[src/rtl/cu_microsequencer_pkg.sv]
// rtl/cu_microsequencer_pkg.sv - control-word field map, advance codes and reset word
package cu_microsequencer_pkg;

    localparam int CU_UPC_W = 10;
    localparam int CU_CW_W  = 62;

    localparam logic [CU_UPC_W-1:0] CU_RESET_UPC = 10'h000;
    localparam logic [CU_UPC_W-1:0] CU_IRQ_UPC   = 10'h3F0;

    localparam int CU_ADV_LSB    = 30;
    localparam int CU_ADV_W      = 2;
    localparam int DB_NREAD_BIT  = 32;
    localparam int DB_NWRITE_BIT = 4;
    localparam int CU_TAG_LSB    = 52;
    localparam int CU_TAG_W      = 10;

    localparam logic [7:0] CB_PREFIX = 8'hCB;

    typedef enum logic [1:0] {
        ADV_SEQ      = 2'b00,
        ADV_DISPATCH = 2'b01,
        ADV_COND     = 2'b10,
        ADV_HOLD     = 2'b11
    } adv_e;

    typedef enum logic [1:0] {
        PH_NORMAL  = 2'b00,
        PH_CB_PEND = 2'b01,
        PH_CB_EXEC = 2'b10
    } prefix_state_e;

    // Bus strobes idle high; DISPATCH so a stray micro-PC recovers at the next opcode.
    localparam logic [CU_CW_W-1:0] RESET_WORD =
        (62'd1 << DB_NREAD_BIT) | (62'd1 << DB_NWRITE_BIT) |
        (62'(ADV_DISPATCH) << CU_ADV_LSB);

    function automatic logic [CU_CW_W-1:0] mk_word(adv_e adv, logic [CU_TAG_W-1:0] tag);
        logic [CU_CW_W-1:0] w;
        w = RESET_WORD;
        w[CU_ADV_LSB +: CU_ADV_W] = adv;
        w[CU_TAG_LSB +: CU_TAG_W] = tag;
        return w;
    endfunction

endpackage

[src/rtl/cu_microsequencer_if.sv]
// rtl/cu_microsequencer_if.sv - sequencer <-> datapath/bus signal bundle
interface cu_microsequencer_if
    import cu_microsequencer_pkg::*;
#(
    parameter int UPC_W = CU_UPC_W,
    parameter int CW_W  = CU_CW_W
);
    logic [7:0]       inst_byte;
    logic             mem_ready;
    logic             cond_true;
    logic             irq_req;
    logic [CW_W-1:0]  control_signals;
    logic [UPC_W-1:0] upc;
    logic             inst_start;
    logic             irq_ack;
    logic             cb_active;

    modport master (
        input  inst_byte, mem_ready, cond_true, irq_req,
        output control_signals, upc, inst_start, irq_ack, cb_active
    );

    modport slave (
        output inst_byte, mem_ready, cond_true, irq_req,
        input  control_signals, upc, inst_start, irq_ack, cb_active
    );
endinterface

[src/rtl/cu_microsequencer_rom.sv]
// rtl/cu_microsequencer_rom.sv - combinational microcode store and opcode dispatch table
module microcode_rom
    import cu_microsequencer_pkg::*;
(
    input  logic [CU_UPC_W-1:0] addr,
    output logic [CU_CW_W-1:0]  word,
    input  logic [8:0]          dtab_idx,
    output logic [CU_UPC_W-1:0] dtab_addr
);
    adv_e adv;
    logic prog;

    // Programmed words carry their own address in the tag field for trace/debug.
    always_comb begin
        adv  = ADV_SEQ;
        prog = 1'b1;
        case (addr)
            10'h000, 10'h010, 10'h031, 10'h068:
                adv = ADV_HOLD;
            10'h001, 10'h011, 10'h023, 10'h032, 10'h043, 10'h050, 10'h061, 10'h06A:
                adv = ADV_DISPATCH;
            10'h041, 10'h069:
                adv = ADV_COND;
            10'h020, 10'h021, 10'h022, 10'h030, 10'h040, 10'h042, 10'h060:
                adv = ADV_SEQ;
            default:
                prog = (addr >= CU_IRQ_UPC);
        endcase
        word = prog ? mk_word(adv, addr) : RESET_WORD;
    end

    // Upper half of the table (index bit 8) holds the CB-prefixed routines.
    always_comb begin
        dtab_addr = 10'h020;
        if (dtab_idx[8]) begin
            dtab_addr = dtab_idx[0] ? 10'h068 : 10'h060;
        end else if (dtab_idx[7:0] == CB_PREFIX) begin
            dtab_addr = 10'h010;
        end else begin
            case (dtab_idx[1:0])
                2'd0:    dtab_addr = 10'h020;
                2'd1:    dtab_addr = 10'h030;
                2'd2:    dtab_addr = 10'h040;
                default: dtab_addr = 10'h050;
            endcase
        end
    end
endmodule

[src/rtl/cu_microsequencer.sv]
// rtl/cu_microsequencer.sv - micro-PC, next-address select, CB prefix and IRQ entry
module cu_microsequencer
    import cu_microsequencer_pkg::*;
#(
    parameter int               UPC_W     = CU_UPC_W,
    parameter int               CW_W      = CU_CW_W,
    parameter logic [UPC_W-1:0] RESET_UPC = CU_RESET_UPC,
    parameter logic [UPC_W-1:0] IRQ_UPC   = CU_IRQ_UPC
) (
    input  logic                clk,
    input  logic                rst,
    cu_microsequencer_if.master bus
);
    logic [UPC_W-1:0] upc_q;
    logic [UPC_W-1:0] upc_inc;
    logic [UPC_W-1:0] next_upc;
    logic [UPC_W-1:0] dtab_addr;
    logic [CW_W-1:0]  cs_q;
    logic [CW_W-1:0]  rom_word;
    prefix_state_e    state_q;
    prefix_state_e    state_d;
    adv_e             adv;
    logic             cb_pend;
    logic             do_dispatch;
    logic             take_irq;
    logic             inst_start_q;
    logic             irq_ack_q;

    assign cb_pend = (state_q == PH_CB_PEND);

    microcode_rom u_rom (
        .addr      (next_upc),
        .word      (rom_word),
        .dtab_idx  ({cb_pend, bus.inst_byte}),
        .dtab_addr (dtab_addr)
    );

    always_comb begin
        adv         = adv_e'(cs_q[CU_ADV_LSB +: CU_ADV_W]);
        upc_inc     = upc_q + UPC_W'(1);
        next_upc    = upc_inc;
        do_dispatch = 1'b0;
        case (adv)
            ADV_SEQ:      next_upc = upc_inc;
            ADV_DISPATCH: do_dispatch = 1'b1;
            ADV_COND:     do_dispatch = !bus.cond_true;
            default:      next_upc = bus.mem_ready ? upc_inc : upc_q;
        endcase
        // A pending prefix keeps the interrupt out until its operand is dispatched.
        take_irq = do_dispatch && !cb_pend && bus.irq_req;
        if (do_dispatch) begin
            next_upc = take_irq ? IRQ_UPC : dtab_addr;
        end
    end

    always_comb begin
        state_d = state_q;
        if (do_dispatch) begin
            case (state_q)
                PH_CB_PEND: state_d = PH_CB_EXEC;
                default:    state_d = (!bus.irq_req && bus.inst_byte == CB_PREFIX)
                                      ? PH_CB_PEND : PH_NORMAL;
            endcase
        end
    end

    always_ff @(posedge clk) begin
        if (rst) begin
            state_q <= PH_NORMAL;
        end else begin
            state_q <= state_d;
        end
    end

    always_ff @(posedge clk) begin
        if (rst) begin
            upc_q        <= RESET_UPC;
            cs_q         <= RESET_WORD;
            inst_start_q <= 1'b0;
            irq_ack_q    <= 1'b0;
        end else begin
            upc_q        <= next_upc;
            cs_q         <= rom_word;
            inst_start_q <= do_dispatch && !take_irq;
            irq_ack_q    <= take_irq;
        end
    end

    assign bus.control_signals = cs_q;
    assign bus.upc             = upc_q;
    assign bus.inst_start      = inst_start_q;
    assign bus.irq_ack         = irq_ack_q;
    assign bus.cb_active       = (state_q == PH_CB_EXEC);
endmodule

[src/flat_wrapper.sv]
// flat-port wrapper written by rule: the top's interface ports become plain ports
module cu_microsequencer_flat import cu_microsequencer_pkg::*;
#(
    parameter int               UPC_W     = CU_UPC_W,
    parameter int               CW_W      = CU_CW_W,
    parameter logic [UPC_W-1:0] RESET_UPC = CU_RESET_UPC,
    parameter logic [UPC_W-1:0] IRQ_UPC   = CU_IRQ_UPC
)
  (clk, rst, bus_inst_byte, bus_mem_ready, bus_cond_true, bus_irq_req, bus_control_signals, bus_upc, bus_inst_start, bus_irq_ack, bus_cb_active);
  cu_microsequencer_if #(.UPC_W(UPC_W), .CW_W(CW_W)) bus_i ();
  input  logic clk;
  input  logic rst;
  input wire logic [$bits(bus_i.inst_byte)-1:0] bus_inst_byte;
  input wire logic [$bits(bus_i.mem_ready)-1:0] bus_mem_ready;
  input wire logic [$bits(bus_i.cond_true)-1:0] bus_cond_true;
  input wire logic [$bits(bus_i.irq_req)-1:0] bus_irq_req;
  output wire logic [$bits(bus_i.control_signals)-1:0] bus_control_signals;
  output wire logic [$bits(bus_i.upc)-1:0] bus_upc;
  output wire logic [$bits(bus_i.inst_start)-1:0] bus_inst_start;
  output wire logic [$bits(bus_i.irq_ack)-1:0] bus_irq_ack;
  output wire logic [$bits(bus_i.cb_active)-1:0] bus_cb_active;
  assign bus_i.inst_byte = bus_inst_byte;
  assign bus_i.mem_ready = bus_mem_ready;
  assign bus_i.cond_true = bus_cond_true;
  assign bus_i.irq_req = bus_irq_req;
  assign bus_control_signals = bus_i.control_signals;
  assign bus_upc = bus_i.upc;
  assign bus_inst_start = bus_i.inst_start;
  assign bus_irq_ack = bus_i.irq_ack;
  assign bus_cb_active = bus_i.cb_active;
  cu_microsequencer #(.UPC_W(UPC_W), .CW_W(CW_W), .RESET_UPC(RESET_UPC), .IRQ_UPC(IRQ_UPC)) u_core (.clk(clk), .rst(rst), .bus(bus_i));
endmodule
[config.mk]
export PLATFORM = ihp-sg13g2
export DESIGN_NAME = cu_microsequencer_flat
export DESIGN_NICKNAME = d
export VERILOG_FILES = /design/src/rtl/cu_microsequencer_pkg.sv /design/src/rtl/cu_microsequencer_if.sv /design/src/rtl/cu_microsequencer_rom.sv /design/src/rtl/cu_microsequencer.sv /design/src/flat_wrapper.sv
export SDC_FILE = /design/constraint.sdc
export NUM_CORES = 1
export LEC_CHECK = 0
export ABC_AREA = 1
export BUFFER_PORTS_ARGS = -buffer_cell sg13g2_buf_4
export CAP_MARGIN = 40
export CORE_MARGIN = 20
export CORE_UTILIZATION = 58
export DETAILED_ROUTE_END_ITERATION = 6
export PLACE_DENSITY_LB_ADDON = 0.2
export SKIP_CTS_REPAIR_TIMING = 1
export SLEW_MARGIN = 20
export SYNTH_ARGS = -nofsm -noshare
export SYNTH_HDL_FRONTEND = slang
export SYNTH_HIERARCHICAL = 1
export SYNTH_SLANG_ARGS = --single-unit
export TNS_END_PERCENT = 20
[constraint.sdc]
create_clock -name clk -period 2.65 [get_ports clk]
set_clock_uncertainty 0.1 [all_clocks]
set_input_delay 0.53 -clock clk [delete_from_list [all_inputs] [get_ports clk]]
set_output_delay 0.53 -clock clk [all_outputs]
set_load 0.005 [all_outputs]
# Yosys cells after proc, flatten, opt, wreduce, memory -nomap -nowiden
# Cells that the tools add are included.
# W data, S select, Z words.
[word_totals] latch_bits=0 reg_bits=76 ramBits=0 output_inout_bits=75 inputBits=13 memories=0 mem_bits_ro=0
[classes] eq_ne=27 multipliers=0 n_shift=0 mux=13 n_addsub=1 n_reduce_logical=17 magnitude_cmp=1 div_mod_pow=0 n_bitwise=1
[op_table] op="$eq A10 B7 Y1 const B" n=10
[op_table] op="$eq A10 B6 Y1 const B" n=7
[op_table] op="$mux W10" n=4
[op_table] op="$pmux W7 S3" n=1
[op_table] op="$reduce_or A21 Y1" n=1
[op_table] op="$eq A10 B5 Y1 const B" n=2
[op_table] op="$mux W7" n=2
[op_table] op="$add A10 B1 Y10 const B" n=1
[op_table] op="$eq A10 B1 Y1 const B" n=1
[op_table] op="$ge A10 B10 Y1 const B" n=1
[op_table] op="$logic_not A10 Y1" n=1
[op_table] op="$eq A8 B8 Y1 const B" n=1
[op_table] op="$reduce_or A8 Y1" n=1
[op_table] op="$eq A2 B1 Y1 const B" n=3
[op_table] op="$eq A2 B2 Y1 const B" n=3
[op_table] op="$pmux W2 S3" n=1
[op_table] op="$logic_and A1 B1 Y1" n=4
[op_table] op="$logic_not A1 Y1" n=4
[op_table] op="$logic_not A2 Y1" n=2
[op_table] op="$mux W4" n=1
[op_table] op="$reduce_or A2 Y1" n=2
[op_table] op="$reduce_or A4 Y1" n=1
[op_table] op="$reduce_or A3 Y1" n=1
[op_table] op="$mux W1" n=2
[op_table] op="3 further kinds" n=3

# Logic depth before layout (Yosys ltp)
# Gate-level depths: netlist (run 1).
[depth] word_depth=11 mapped_depth=20

# Hierarchy
# Netlist (run 1), hierarchy kept.
[modules_own_cells] mod="cu_microsequencer" area_each_um2=5169.1 cells_per_inst=242 seq_area_each_um2=3723.1 instances=1
[modules_own_cells] mod="microcode_rom" area_each_um2=1123.1 cells_per_inst=143 seq_area_each_um2=0.0 instances=1

# Least setup slack after synthesis (run 1)
# OpenSTA, ideal clock, no wires.
[synth_path] path_type="input to register" startpoint="in bus_mem_ready" endpoint="reg u_core.cs_q[52] (netlist: u_core/bus.control_signals[52])" cell_stages=18 n_path_buf=0 path_slack_ns=0.397 required_ns=2.426 arrival_ns=2.029 path_cell_list="inv_2 nor2b_2 nor3_2 nand4_1 nor3_2 nand2_2 xor2_1 nand2_1 nand2_2 inv_1 nor2_2 nand3_1 nand3b_1 o21ai_1 nor2_1 nor2b_2 nor2b_1 nor2b_1"
[synth_via] elab_chain_cells=8 elab_cells_between_ends=29
[synth_rtl] element="from (decl)" line="flat_wrapper.sv:14" rtl="input wire logic [$bits(bus_i.mem_ready)-1:0] bus_mem_ready;"
[synth_rtl] element="$mux W10 (*)" line="cu_microsequencer.sv:47" rtl="default: next_upc = bus.mem_ready ? upc_inc : upc_q;"
[synth_rtl] element="$mux W10 (*)" line="cu_microsequencer.sv:43" rtl="case (adv)"
[synth_rtl] element="$mux W10 (*)" line="cu_microsequencer.sv:51" rtl="if (do_dispatch) begin"
[synth_rtl] element="named net u_core.next_upc[8]" line="cu_microsequencer.sv:16" rtl="logic [UPC_W-1:0] next_upc;"
[synth_rtl] element="branches (longest 2 deep; another with $ge A10 B10 Y1)"
[synth_rtl] element="$mux W1 (*)" line="cu_microsequencer_rom.sv:17" rtl="case (addr)"
[synth_rtl] element="$not A1 Y1 (no source line) (*)"
[synth_rtl] element="$reduce_or A2 Y1 (no source line) (*)"
[synth_rtl] element="to (signal assigned)" line="cu_microsequencer.sv:83" rtl="cs_q <= rom_word;"
[synth_rtl] element="to (decl)" line="cu_microsequencer.sv:18" rtl="logic [CW_W-1:0] cs_q;"
# Mark *: on every way through the listed nets, which the timed path passes.
# A chain may end at the register's enable or synchronous reset.

# Worst setup path in the final report (run 1)
[layout_path] startpoint="in bus_mem_ready" endpoint="reg u_core.cs_q[57] (netlist: u_core/bus.control_signals[57])"
# The elaborated chain is that of the path after synthesis.

==> out/qor.csv, run 1 <==
stage,metric,value,unit
placed_design,placer congestion estimate,0.516,
logic_synthesis,sequential fraction of the synthesis area,59.2,%
final_layout,most frequent cells in the layout,"88 x buf_4, 78 x tiehi, 76 x dfrbpq_1",
setup_path,Startpoint Class,input pin,
drt,iteration count of the initial detailed-routing pass,4,
pwr,Leak Pwr,165,nW
timing,Max Fclk,0.412,GHz
logic_synthesis,"Primary FF master, synth",dfrbpq_1,
final_layout,share of cells above drive strength 1,21.1,%
clock_tree,Clock Pin Slew Worst Setup and Hold Paths,0.03,ns
clock_tree,number of H-tree levels,4,
setup_path,CP peak stage delay,0.24,ns
timing,Final Critical Period,2.43,ns
timing,Final Hold Viols,0,
clock_tree,clk buf depth,2,
placed_design,Port Buf Inserts,87,
drt,via count,2543,
setup_path,"Data required, critical path",2.74,ns
setup_path,CP Launch Point,bus_mem_ready,
logic_synthesis,Synth area leader,dfrbpq_1,
setup_path,Worst Setup EP,u_core/bus.control_signals[57],
timing,period utilization,91.5,%
setup_path,worst r2r src,u_core/bus.control_signals[31],
setup_path,R2R depth,20,
final_layout,Finished Cell Area,8530,um^2
drt,Metal2 Wirelength,6.91,mm
clock_tree,CTS sink count,76,
drt,wire length on Metal4,279,um
timing,final setup violating endpoints,0,
floorplanning,IO Count,88,
drt,drt wl/cell,19.7,um
timing,min setup slack post-route,0.224,ns
logic_synthesis,Mapped Avg Cell Area,16.3,um^2
clock_tree,Clock Tree Root,buf_4,
grt,global-route wire length before repair,17.5,mm
pwr,peak supply drop,4.45,mV
floorplanning,core area,10200,um^2
drt,Avg Vias per Cell,4.44,
clock_tree,number of CTS-inserted buffers,17,
flow_run,Max Cap Viol,0,
run_status,status,"finished, violations left",
drt,final WL,11.3,mm
hold_path,hold crit path type,flop to flop,
placed_design,DP Worst Slack,0.0423,ns
final_layout,"commonest non-fill, non-tap cell in the layout",buf_4,
setup_path,CP Cell Sequence,"buf_4, inv_2, nor2b_2, nor3_2, nand4_1, nor3_2, nand2_2, xor2_1, nand2_1, nand2_2, inv_1, nor2_2, nand3_1, nor3_1, nor2b_1, nand2_1, nor2_1, nand2_2, nor2b_2, nor2b_1, nor2b_1",
timing,Final Slew Violations,0,
logic_synthesis,post-synth cell types,27,
setup_path,crit path DAT,2.52,ns
final_layout,Layout area overhead,35.6,%
placed_design,half-perimeter wire length after placement,8.84,mm
final_layout,fillers,401,
pwr,PwrDens,306,nW/um^2
final_layout,final net count,584,
placed_design,placed instance area,8120,um^2
grt,antenna violations before repair,0,
timing,Slew headroom,90.0,%
logic_synthesis,Synth warnings,5,
clock_tree,Clock Latency Late Sink,0.33,ns
floorplanning,row cnt,26,
floorplanning,die width,144,um
grt,vias in the first global route,2467,
setup_path,R2R setup slack,0.28,ns
clock_tree,TritonCTS clock tree,done,
logic_synthesis,dominant cells by area after synthesis,"dfrbpq_1 59%, nor2b_1 10%, buf_1 7.5%",
drt,DR iter-0 viols,160,
timing,Setup TNS,0,ns
drt,Detail Route Antenna Nets,0,
drt,top routing layer in use,Metal4,
floorplanning,Tapcell Cnt,0,
grt,largest net degree at the start of global routing,17,
pwr,Design Power,2.61,mW
timing,pins over their fanout limit,1,
setup_path,RR Endpoint,u_core/bus.control_signals[57],
drt,# DRC,0,
timing,Slew @ Worst Pin,0.250,ns
floorplanning,Die Height,144,um
floorplanning,initial core utilization,61.8,%
run_status,violated checks,fanout limit,
logic_synthesis,Cells after Synth,385,
logic_synthesis,top-area cell type share of the netlist area,59.2,%
drt,WL Metal3,4.08,mm
grt,total congestion overflow,0,
floorplanning,die area,20800,um^2
setup_path,crit path max-delay cell type,nand4_1,
setup_path,Crit. End Element,flop,
logic_synthesis,synthesized flop and latch total,76,
final_layout,Diodes inserted,0,
grt,Total Routing Usage GR,7.66,%
setup_path,largest driver fanout on the critical path,7,
logic_synthesis,synthesized cell area,6290,um^2
setup_path,critical path class,input pin to flop,
timing,RSZ-0062 raised after global routing,false,
==> metal layers <==
metal	vias to the layer above	GRT usage, %
Metal1	1440	-
Metal2	1052	22.6
Metal3	51	9.68
Metal4	0	0
Metal5	-	0
==> cells by family (layout without fill, tap and decap cells) <==
kind of cell | after synthesis | count (layout) | synth area share (%)
buffers and inverters | 103 | 162 | 11.1
DFF | 76 | 76 | 59.2
other | 3 | 132 | 0.346
and+or+nand+nor | 182 | 182 | 25.8
AOI/OAI and AO/OA | 17 | 17 | 2.62
xor gates and xnor gates | 4 | 4 | 0.923
==> worst min-delay path by stage <==
stage	start	to	cells after the start
finish	u_core/state_q[1]	u_core/state_q[1]	2
global route	rst	u_core/bus.control_signals[61]	2
CTS	rst	u_core/bus.control_signals[61]	2
detailed placement	u_core/state_q[1]	u_core/state_q[1]	2
global placement	u_core/state_q[1]	u_core/state_q[1]	2
floorplan	u_core/state_q[0]	u_core/state_q[0]	2
==> cell usage after synthesis (2+ instances only) <==
cell type and count:
nor3_1 2, buf_4 2, inv_2 2, buf_1 65
dfrbpq_1 76, nand2b_1 9, nor2_2 6, nor4_1 3
xor2_1 2, nand3_1 14, nor2b_2 2, nand2_2 5
nor2b_1 70, inv_1 34, tiehi 2, nand4_1 7
o21ai_1 5, and2_1 5, a21oi_1 7, a22oi_1 4
xnor2_1 2, nand3b_1 3, nor3_2 2, nand2_1 36
nor2_1 18
==> power by group <==
group / switching [mW] / internal [mW]
clock network: 0.292 / 0.458
logic: 0.111 / 0.120
registers: 0.0171 / 1.61
total: 0.420 / 2.19
==> sequential cells by signal, summed over array words and instances, names as in the netlist <==
signal                      count
u_core/bus.inst_start           1
u_core/bus.control_signals     62
u_core/state_q                  2
u_core/bus.irq_ack              1
u_core/bus.upc                 10
==> stage by stage <==
step / hold WS, ns / std cells / utilization (%)
after floorplan: 0.194 / 514 / -
after global placement: 0.224 / 552 / 79.7
after detailed placement: 0.241 / 552 / 79.7
after CTS: 0.243 / 573 / 83.8
after global routing: 0.243 / 573 / 83.8
final: 0.239 / 573 / 83.8
==> area by class of cell <==
class                   count  area, um^2  area share [%]
repair buffers            105        1390            16.3
inverters                  36         200            2.34
tie cells                 132         958            11.2
multi-input cells         203        1850            21.6
clock inverters             4        21.8           0.255
clock buffers              17         392            4.59
flip-flops and latches     76        3720            43.6
==> critical path, delay by kind of cell <==
kind          cells  cell delay (ns)
xor+xnor          1             0.09
buf+inv           3             0.15
simple gates     17             1.76
Power figures use the tool's default switching activity.
==> inputs of run 2 (changes only) <==
Settings changed: ABC_CLOCK_PERIOD_IN_PS set to 2650, CORE_MARGIN 20 to not set, CORE_UTILIZATION 58 to 50, SYNTH_HIERARCHICAL 1 to not set.
==> run 2 against run 1 <==
Effect of this change:
- the flow now finishes without violations
- worst hold slack got worse by 0.018 ns
- clock-buffer cell count fell by 12
- global-route usage fell by 1.0 points
- total power fell by 49%
- largest cell class is now multi-input combinational cells
- largest power group unchanged
- highest routed layer unchanged
==> out/qor.csv, run 2 <==
stage,metric,value,unit,change
flow_run,Max Cap Viol,0,,unchanged
timing,Final Slew Violations,0,,unchanged
timing,final setup violating endpoints,0,,unchanged
setup_path,CP most frequent cell,nand2_1,,
drt,# DRC,0,,unchanged
pwr,Leak Pwr,161,nW,-2.3%
final_layout,Finished Cell Area,4150,um^2,-51%
final_layout,share of cells above drive strength 1,23.7,%,+2.6 points
final_layout,flip-flop count of the largest register after layout,12,,-81%
floorplanning,Die Height,117,um,-19%
floorplanning,Tapcell Cnt,0,,unchanged
clock_tree,number of H-tree levels,2,,-2
logic_synthesis,Mapped Avg Cell Area,12.5,um^2,-24%
setup_path,CP Cell Sequence,"buf_4, inv_1, a21o_1, nand2_2, a21oi_2, nor2b_2, nor2b_2, nand2b_2, nor2_1, nand2_1, nor2b_1, nand2_1, nand2_1, nand2_2, nor3_2, buf_2, nand2_1, nand2_1",,
placed_design,placed instance area,4060,um^2,-50%
hold_path,hold crit path type,flop to flop,,
clock_tree,Clock Latency Late Sink,0.19,ns,-0.14 ns
grt,antenna violations before repair,0,,unchanged
logic_synthesis,"Primary FF master, synth",dfrbpq_1,,
placed_design,Port Buf Inserts,37,,-57%
timing,Slew @ Worst Pin,0.322,ns,+0.0718 ns
logic_synthesis,synthesized flop and latch total,26,,-66%
floorplanning,initial core utilization,52.0,%,-9.8 points
drt,iteration count of the initial detailed-routing pass,4,,unchanged
setup_path,"Data required, critical path",2.63,ns,-0.11 ns
grt,Total Routing Usage GR,6.67,%,-1.0 points
drt,Detail Route Antenna Nets,0,,unchanged
floorplanning,core area,6440,um^2,-37%
placed_design,placer congestion estimate,0.525,,+1.6%
final_layout,fin cells,337,,-41%
placed_design,half-perimeter wire length after placement,5.71,mm,-35%
logic_synthesis,Synth area leader,dfrbpq_1,,
pwr,Design Power,1.34,mW,-49%
timing,Setup TNS,0,ns,unchanged
logic_synthesis,"count leader, synth",buf_1,,
grt,vias in the first global route,1658,,-33%
clock_tree,clk buf depth,2,,unchanged
setup_path,largest driver fanout on the critical path,8,,+1
floorplanning,row cnt,21,,-19%
logic_synthesis,synthesized cell area,3350,um^2,-47%
final_layout,final net count,350,,-40%
clock_tree,number of CTS-inserted buffers,5,,-12
timing,period utilization,85.5,%,-6.1 points
drt,final WL,6.53,mm,-42%
drt,DR iter-0 viols,72,,-55%
timing,Final Critical Period,2.26,ns,-0.161 ns
setup_path,critical path class,input pin to flop,,
floorplanning,IO Count,88,,unchanged
drt,via count,1583,,-38%
drt,drt wl/cell,19.4,um,-1.6%
grt,total congestion overflow,0,,unchanged
pwr,PwrDens,322,nW/um^2,+5.3%
final_layout,Layout area overhead,24.0,%,
drt,Avg Vias per Cell,4.70,,+5.8%
hold_path,hold path start,u_core.state_q[1],,
setup_path,crit path max-delay cell type,buf_2,,
logic_synthesis,Commonest cells post-synth,"51 x buf_1, 37 x nand2_1, 29 x inv_1, 29 x nor2_1, 26 x dfrbpq_1",,
clock_tree,TritonCTS clock tree,done,,
final_layout,Diodes inserted,0,,unchanged
grt,global-route wire length before repair,10.3,mm,-41%
grt,largest net degree at the start of global routing,9,,-8
setup_path,Crit. End Element,flop,,
clock_tree,Clock Tree Root,buf_4,,
final_layout,Util after Layout,64.4,%,-19 points
final_layout,most frequent cells in the layout,"48 x tielo, 42 x buf_4, 37 x nand2_1",,
timing,pins over their fanout limit,0,,-1
timing,Max Fclk,0.442,GHz,+7.1%
logic_synthesis,Cells after Synth,268,,-30%
clock_tree,Clock Pin Slew Worst Setup and Hold Paths,0.05,ns,+0.02 ns
placed_design,Cells after DPL,330,,-40%
final_layout,"commonest non-fill, non-tap cell in the layout",tielo,,
logic_synthesis,top-area cell type share of the netlist area,38.1,%,-21 points
timing,Slew headroom,87.2,%,-2.9 points
logic_synthesis,sequential fraction of the synthesis area,38.1,%,-21 points
setup_path,crit path DAT,2.24,ns,-0.28 ns
setup_path,worst r2r src,u_core.bus.upc[2],,
setup_path,CP Launch Point,bus_cond_true,,
run_status,status,"complete, no violations",,
clock_tree,CTS sink count,26,,-66%
logic_synthesis,dominant cells by area after synthesis,"dfrbpq_1 38%, buf_1 11%, nand2_1 8.0%",,
floorplanning,die width,117,um,-19%
timing,RSZ-0062 raised after global routing,false,,
pwr,peak supply drop,4.53,mV,+1.6%
timing,Final Hold Viols,0,,unchanged
setup_path,Startpoint Class,input pin,,
floorplanning,die area,13600,um^2,-34%
logic_synthesis,Synth warnings,1,,-4
logic_synthesis,post-synth cell types,27,,unchanged
setup_path,CP peak stage delay,0.21,ns,-0.03 ns
## run 2: cell types whose count changed after synthesis, sizes merged, moves of 6 or more
cell and delta:
buf -13, nor2b -61, dfrbpq -50, a21oi +9, nor2 +8, nor3 +6
## run 2: final timing paths
| check | end | depth (start not counted) | slack, ns |
|---|---|---|---|
| max | u_core.bus.control_signals[30] | 18 | 0.39 |
| min | u_core.state_q[1] | 2 | 0.22 |
| max reg2reg | u_core.bus.control_signals[30] | 16 | 0.52 |
| min reg2reg | u_core.state_q[1] | 2 | 0.22 |
## run 2: metrics by stage
step	setup WS (ns)	hold WS [ns]
after CTS	0.386	0.220
after detailed placement	0.188	0.206
after floorplan	0.645	0.191
final	0.386	0.222
after global placement	0.217	0.204
after global routing	0.183	0.259
## run 2: worst max-delay path, delay by kind of cell
kind / cells / cell delay [ns]
AO/OA/AOI/OAI: 2 / 0.23
AND/OR/NAND/NOR: 13 / 1.19
buffers and inverters: 3 / 0.30
## run 2: layout make-up
type | count | area (um^2)
tie | 76 | 552
timing repair buffer | 42 | 613
multi-input combinational | 154 | 1450
clock buffer | 5 | 72.6
fill | 367 | 2290
clock inverter | 2 | 10.9
sequential | 26 | 1270
inverter | 32 | 180
## run 2: logic make-up (layout without fill, tap and decap cells)
family          Yosys count  count (layout)  synth area share [%]
simple gates            131             131                  34.8
buf+inv                  86              81                  18.3
flops                    26              26                  38.1
compound gates           23              23                  8.41
other cells               2              76                 0.434
## run 2: report_power, final
group	internal (mW)	switching, mW
Combinational	0.228	0.301
Sequential	0.626	0.0294
Clock	0.0720	0.0795
## run 2: layer usage
layer   share of wire (%)  wire length (um)  up-vias  global-route usage, %
Metal2                 53              3450      690                   16.7
Metal4                1.2                76        0                      0
Metal3                 46              3000       15                   10.8
Metal1                  -                 -      878                      -
Metal5                  0                 0        -                      0
==> inputs of run 3 (changes only) <==
Settings changed: ABC_CLOCK_PERIOD_IN_PS 2650 to 2500, CORE_UTILIZATION 50 to 30, CTS_CLUSTER_SIZE set to 7.
Clock period 2.65 ns to 2.5 ns, I/O delays scaled along.
==> run 3 against run 2 <==
Effect of this change:
- die area is 45% higher
- total power increased by 5.4%
- clock power increased by 14%
- utilization is 26 points lower
- sequential share of layout area is 0.22 points higher
- via count is 1.2% lower
- register-to-register slack worse by 0.15 ns
- cell count is 0.30% higher
- first-iteration DRC count shrank 29%
- combinational power rose by 2%
- worst hold slack worse by 0.00089 ns
- critical path type unchanged
- critical endpoint is now u_core.bus.control_signals[59]
- largest power group unchanged
- highest routed layer unchanged
==> out/qor.csv, run 3 (synthesis gave the netlist of run 2 again) <==
stage,metric,value,unit,change
timing,period utilization,88.4,%,
final_layout,fillers,746,,+100%
pwr,peak supply drop,2.83,mV,-38%
placed_design,placer congestion estimate,0.491,,-6.5%
timing,Final Slew Violations,0,,unchanged
floorplanning,row cnt,27,,+29%
drt,final WL,7.39,mm,+13%
grt,largest net degree at the start of global routing,9,,unchanged
clock_tree,Clock Latency Late Sink,0.20,ns,about the same
final_layout,Layout area overhead,23.1,%,
floorplanning,Die Height,141,um,+20%
placed_design,half-perimeter wire length after placement,6.35,mm,+11%
drt,Avg Vias per Cell,4.63,,-1.5%
pwr,combinational power share,38.4,%,-1.2 points
timing,Max Fclk,0.452,GHz,
floorplanning,Tapcell Cnt,0,,unchanged
grt,antenna violations before repair,0,,unchanged
setup_path,CP Cell Sequence,"buf_4, inv_1, nand3_1, nand4_1, nor3_2, nand3_1, nand3_1, nand2_1, nor2_1, nand2_1, a21o_1, a21oi_1, nor2_1, buf_2, a21oi_2",,
timing,pins over their fanout limit,0,,unchanged
pwr,Internal Dissipation,0.952,mW,+2.8%
final_layout,Util after Layout,38.4,%,-26 points
final_layout,most frequent cells in the layout,"48 x tielo, 42 x buf_4, 37 x nand2_1",,
timing,Slew @ Worst Pin,0.236,ns,-0.0860 ns
clock_tree,CTS sink count,26,,unchanged
setup_path,Startpoint Class,input pin,,
pwr,Clk pwr share,12.3,%,+1.0 points
final_layout,flip-flop count of the largest register after layout,12,,unchanged
setup_path,CP most frequent cell,nand3_1,,
drt,iteration count of the initial detailed-routing pass,4,,unchanged
pwr,PwrDens,342,nW/um^2,+6.2%
flow_run,Max Cap Viol,0,,unchanged
grt,Total Routing Usage GR,5.11,%,-1.6 points
clock_tree,Clock Pin Slew Worst Setup and Hold Paths,0.05,ns,about the same
final_layout,footprint of the multi-input gates,1450,um^2,unchanged
clock_tree,TritonCTS clock tree,done,,
timing,final setup violating endpoints,0,,unchanged
pwr,Sequential Power Share,49.3,%,+0.2 points
floorplanning,die width,141,um,+20%
timing,Slew headroom,90.6,%,+3.4 points
floorplanning,IO Count,88,,unchanged
setup_path,Crit. End Element,flop,,
final_layout,register area,1270,um^2,unchanged
clock_tree,number of CTS-inserted buffers,5,,unchanged
hold_path,hold crit path type,flop to flop,,
floorplanning,core area,10700,um^2,+67%
grt,total congestion overflow,0,,unchanged
timing,RSZ-0062 raised after global routing,false,,
floorplanning,die area,19800,um^2,+45%
final_layout,final net count,351,,+0.29%
timing,Final Hold Viols,0,,unchanged
pwr,switching power,0.456,mW,+11%
placed_design,Port Buf Inserts,37,,unchanged
clock_tree,number of H-tree levels,2,,unchanged
final_layout,share of cells above drive strength 1,23.7,%,-0.070 points
drt,via count,1564,,-1.2%
grt,vias in the first global route,1687,,+1.7%
pwr,Sw Share,32.4,%,+1.7 points
clock_tree,Clock Tree Root,buf_4,,
final_layout,Diodes inserted,0,,unchanged
drt,# DRC,0,,unchanged
setup_path,crit path max-delay cell type,nand4_1,,
timing,Setup TNS,0,ns,unchanged
grt,global-route wire length before repair,11.1,mm,+7.9%
setup_path,largest driver fanout on the critical path,8,,unchanged
final_layout,"commonest non-fill, non-tap cell in the layout",tielo,,
floorplanning,initial core utilization,31.2,%,-21 points
setup_path,CP peak stage delay,0.21,ns,about the same
pwr,Leak Pwr,421,nW,+160%
timing,Final Critical Period,2.21,ns,
run_status,status,"complete, no violations",,
setup_path,critical path class,input pin to flop,,
clock_tree,clk buf depth,2,,unchanged
drt,DR iter-0 viols,51,,-29%
drt,Detail Route Antenna Nets,0,,unchanged
setup_path,"Data required, critical path",2.47,ns,-0.16 ns
drt,drt wl/cell,21.8,um,+13%
setup_path,crit path DAT,2.18,ns,-0.06 ns
## run 3: changes by cell type in the layout (fill, tap and decap cells not counted)
cell / before / now
buf_1: 3 / 4
buf_16: 1 / 0
buf_2: 1 / 2
## run 3: final timing paths
path	start	to	slack, ns	depth (start not counted)
max	bus_mem_ready	u_core.bus.control_signals[59]	0.29	15
min	u_core.state_q[1]	u_core.state_q[1]	0.22	2
min reg2reg	u_core.state_q[1]	u_core.state_q[1]	0.22	2
max reg2reg	u_core.bus.upc[2]	u_core.bus.control_signals[59]	0.37	14
## run 3: layout make-up
type | instances | share of cell area (%)
Clock inverter | 2 | 0.264
Inverter | 32 | 4.36
Tie cell | 76 | 13.4
Timing Repair Buffer | 43 | 14.2
Clock buffer | 5 | 1.76
Sequential cell | 26 | 30.9
Multi-Input combinational cell | 154 | 35.1
## run 3: per-layer routing
| metal | track usage (%) | up-vias | wire length (um) |
|---|---|---|---|
| Metal5 | 0 | - | 0 |
| Metal4 | 0 | 0 | 36 |
| Metal3 | 8.37 | 14 | 3270 |
| Metal2 | 12.6 | 668 | 4080 |
| Metal1 | - | 882 | - |
## run 3: stage by stage
| step | area (um^2) | std cells | worst slack [ns] | power [mW] | hold WS (ns) |
|---|---|---|---|---|---|
| 4_1_cts | 4120 | 338 | 0.278 | 1.42 | 0.220 |
| 5_1_grt | 4120 | 338 | 0.0995 | 1.51 | 0.257 |
| 6_report | 4120 | 338 | 0.290 | 1.41 | 0.221 |
| 2_1_floorplan | 3880 | 342 | 0.525 | 1.08 | 0.191 |
| 3_3_place_gp | 4040 | 331 | 0.0938 | 1.24 | 0.204 |
| 3_5_place_dp | 4040 | 331 | 0.0738 | 1.24 | 0.204 |
## run 3: critical path, delay by kind of cell
kind / cells / cell delay (ns)
AND/OR/NAND/NOR: 9 / 1.11
AO/OA/AOI/OAI: 3 / 0.30
buffers and inverters: 3 / 0.27
## run 3: power groups by stage
stage	combinational [mW]	sequential (mW)	clock, mW
after CTS	0.542	0.695	0.184
after floorplan	0.385	0.696	0
after global routing	0.607	0.701	0.202
after detailed placement	0.539	0.704	0
after global placement	0.539	0.704	0
final	0.541	0.694	0.174
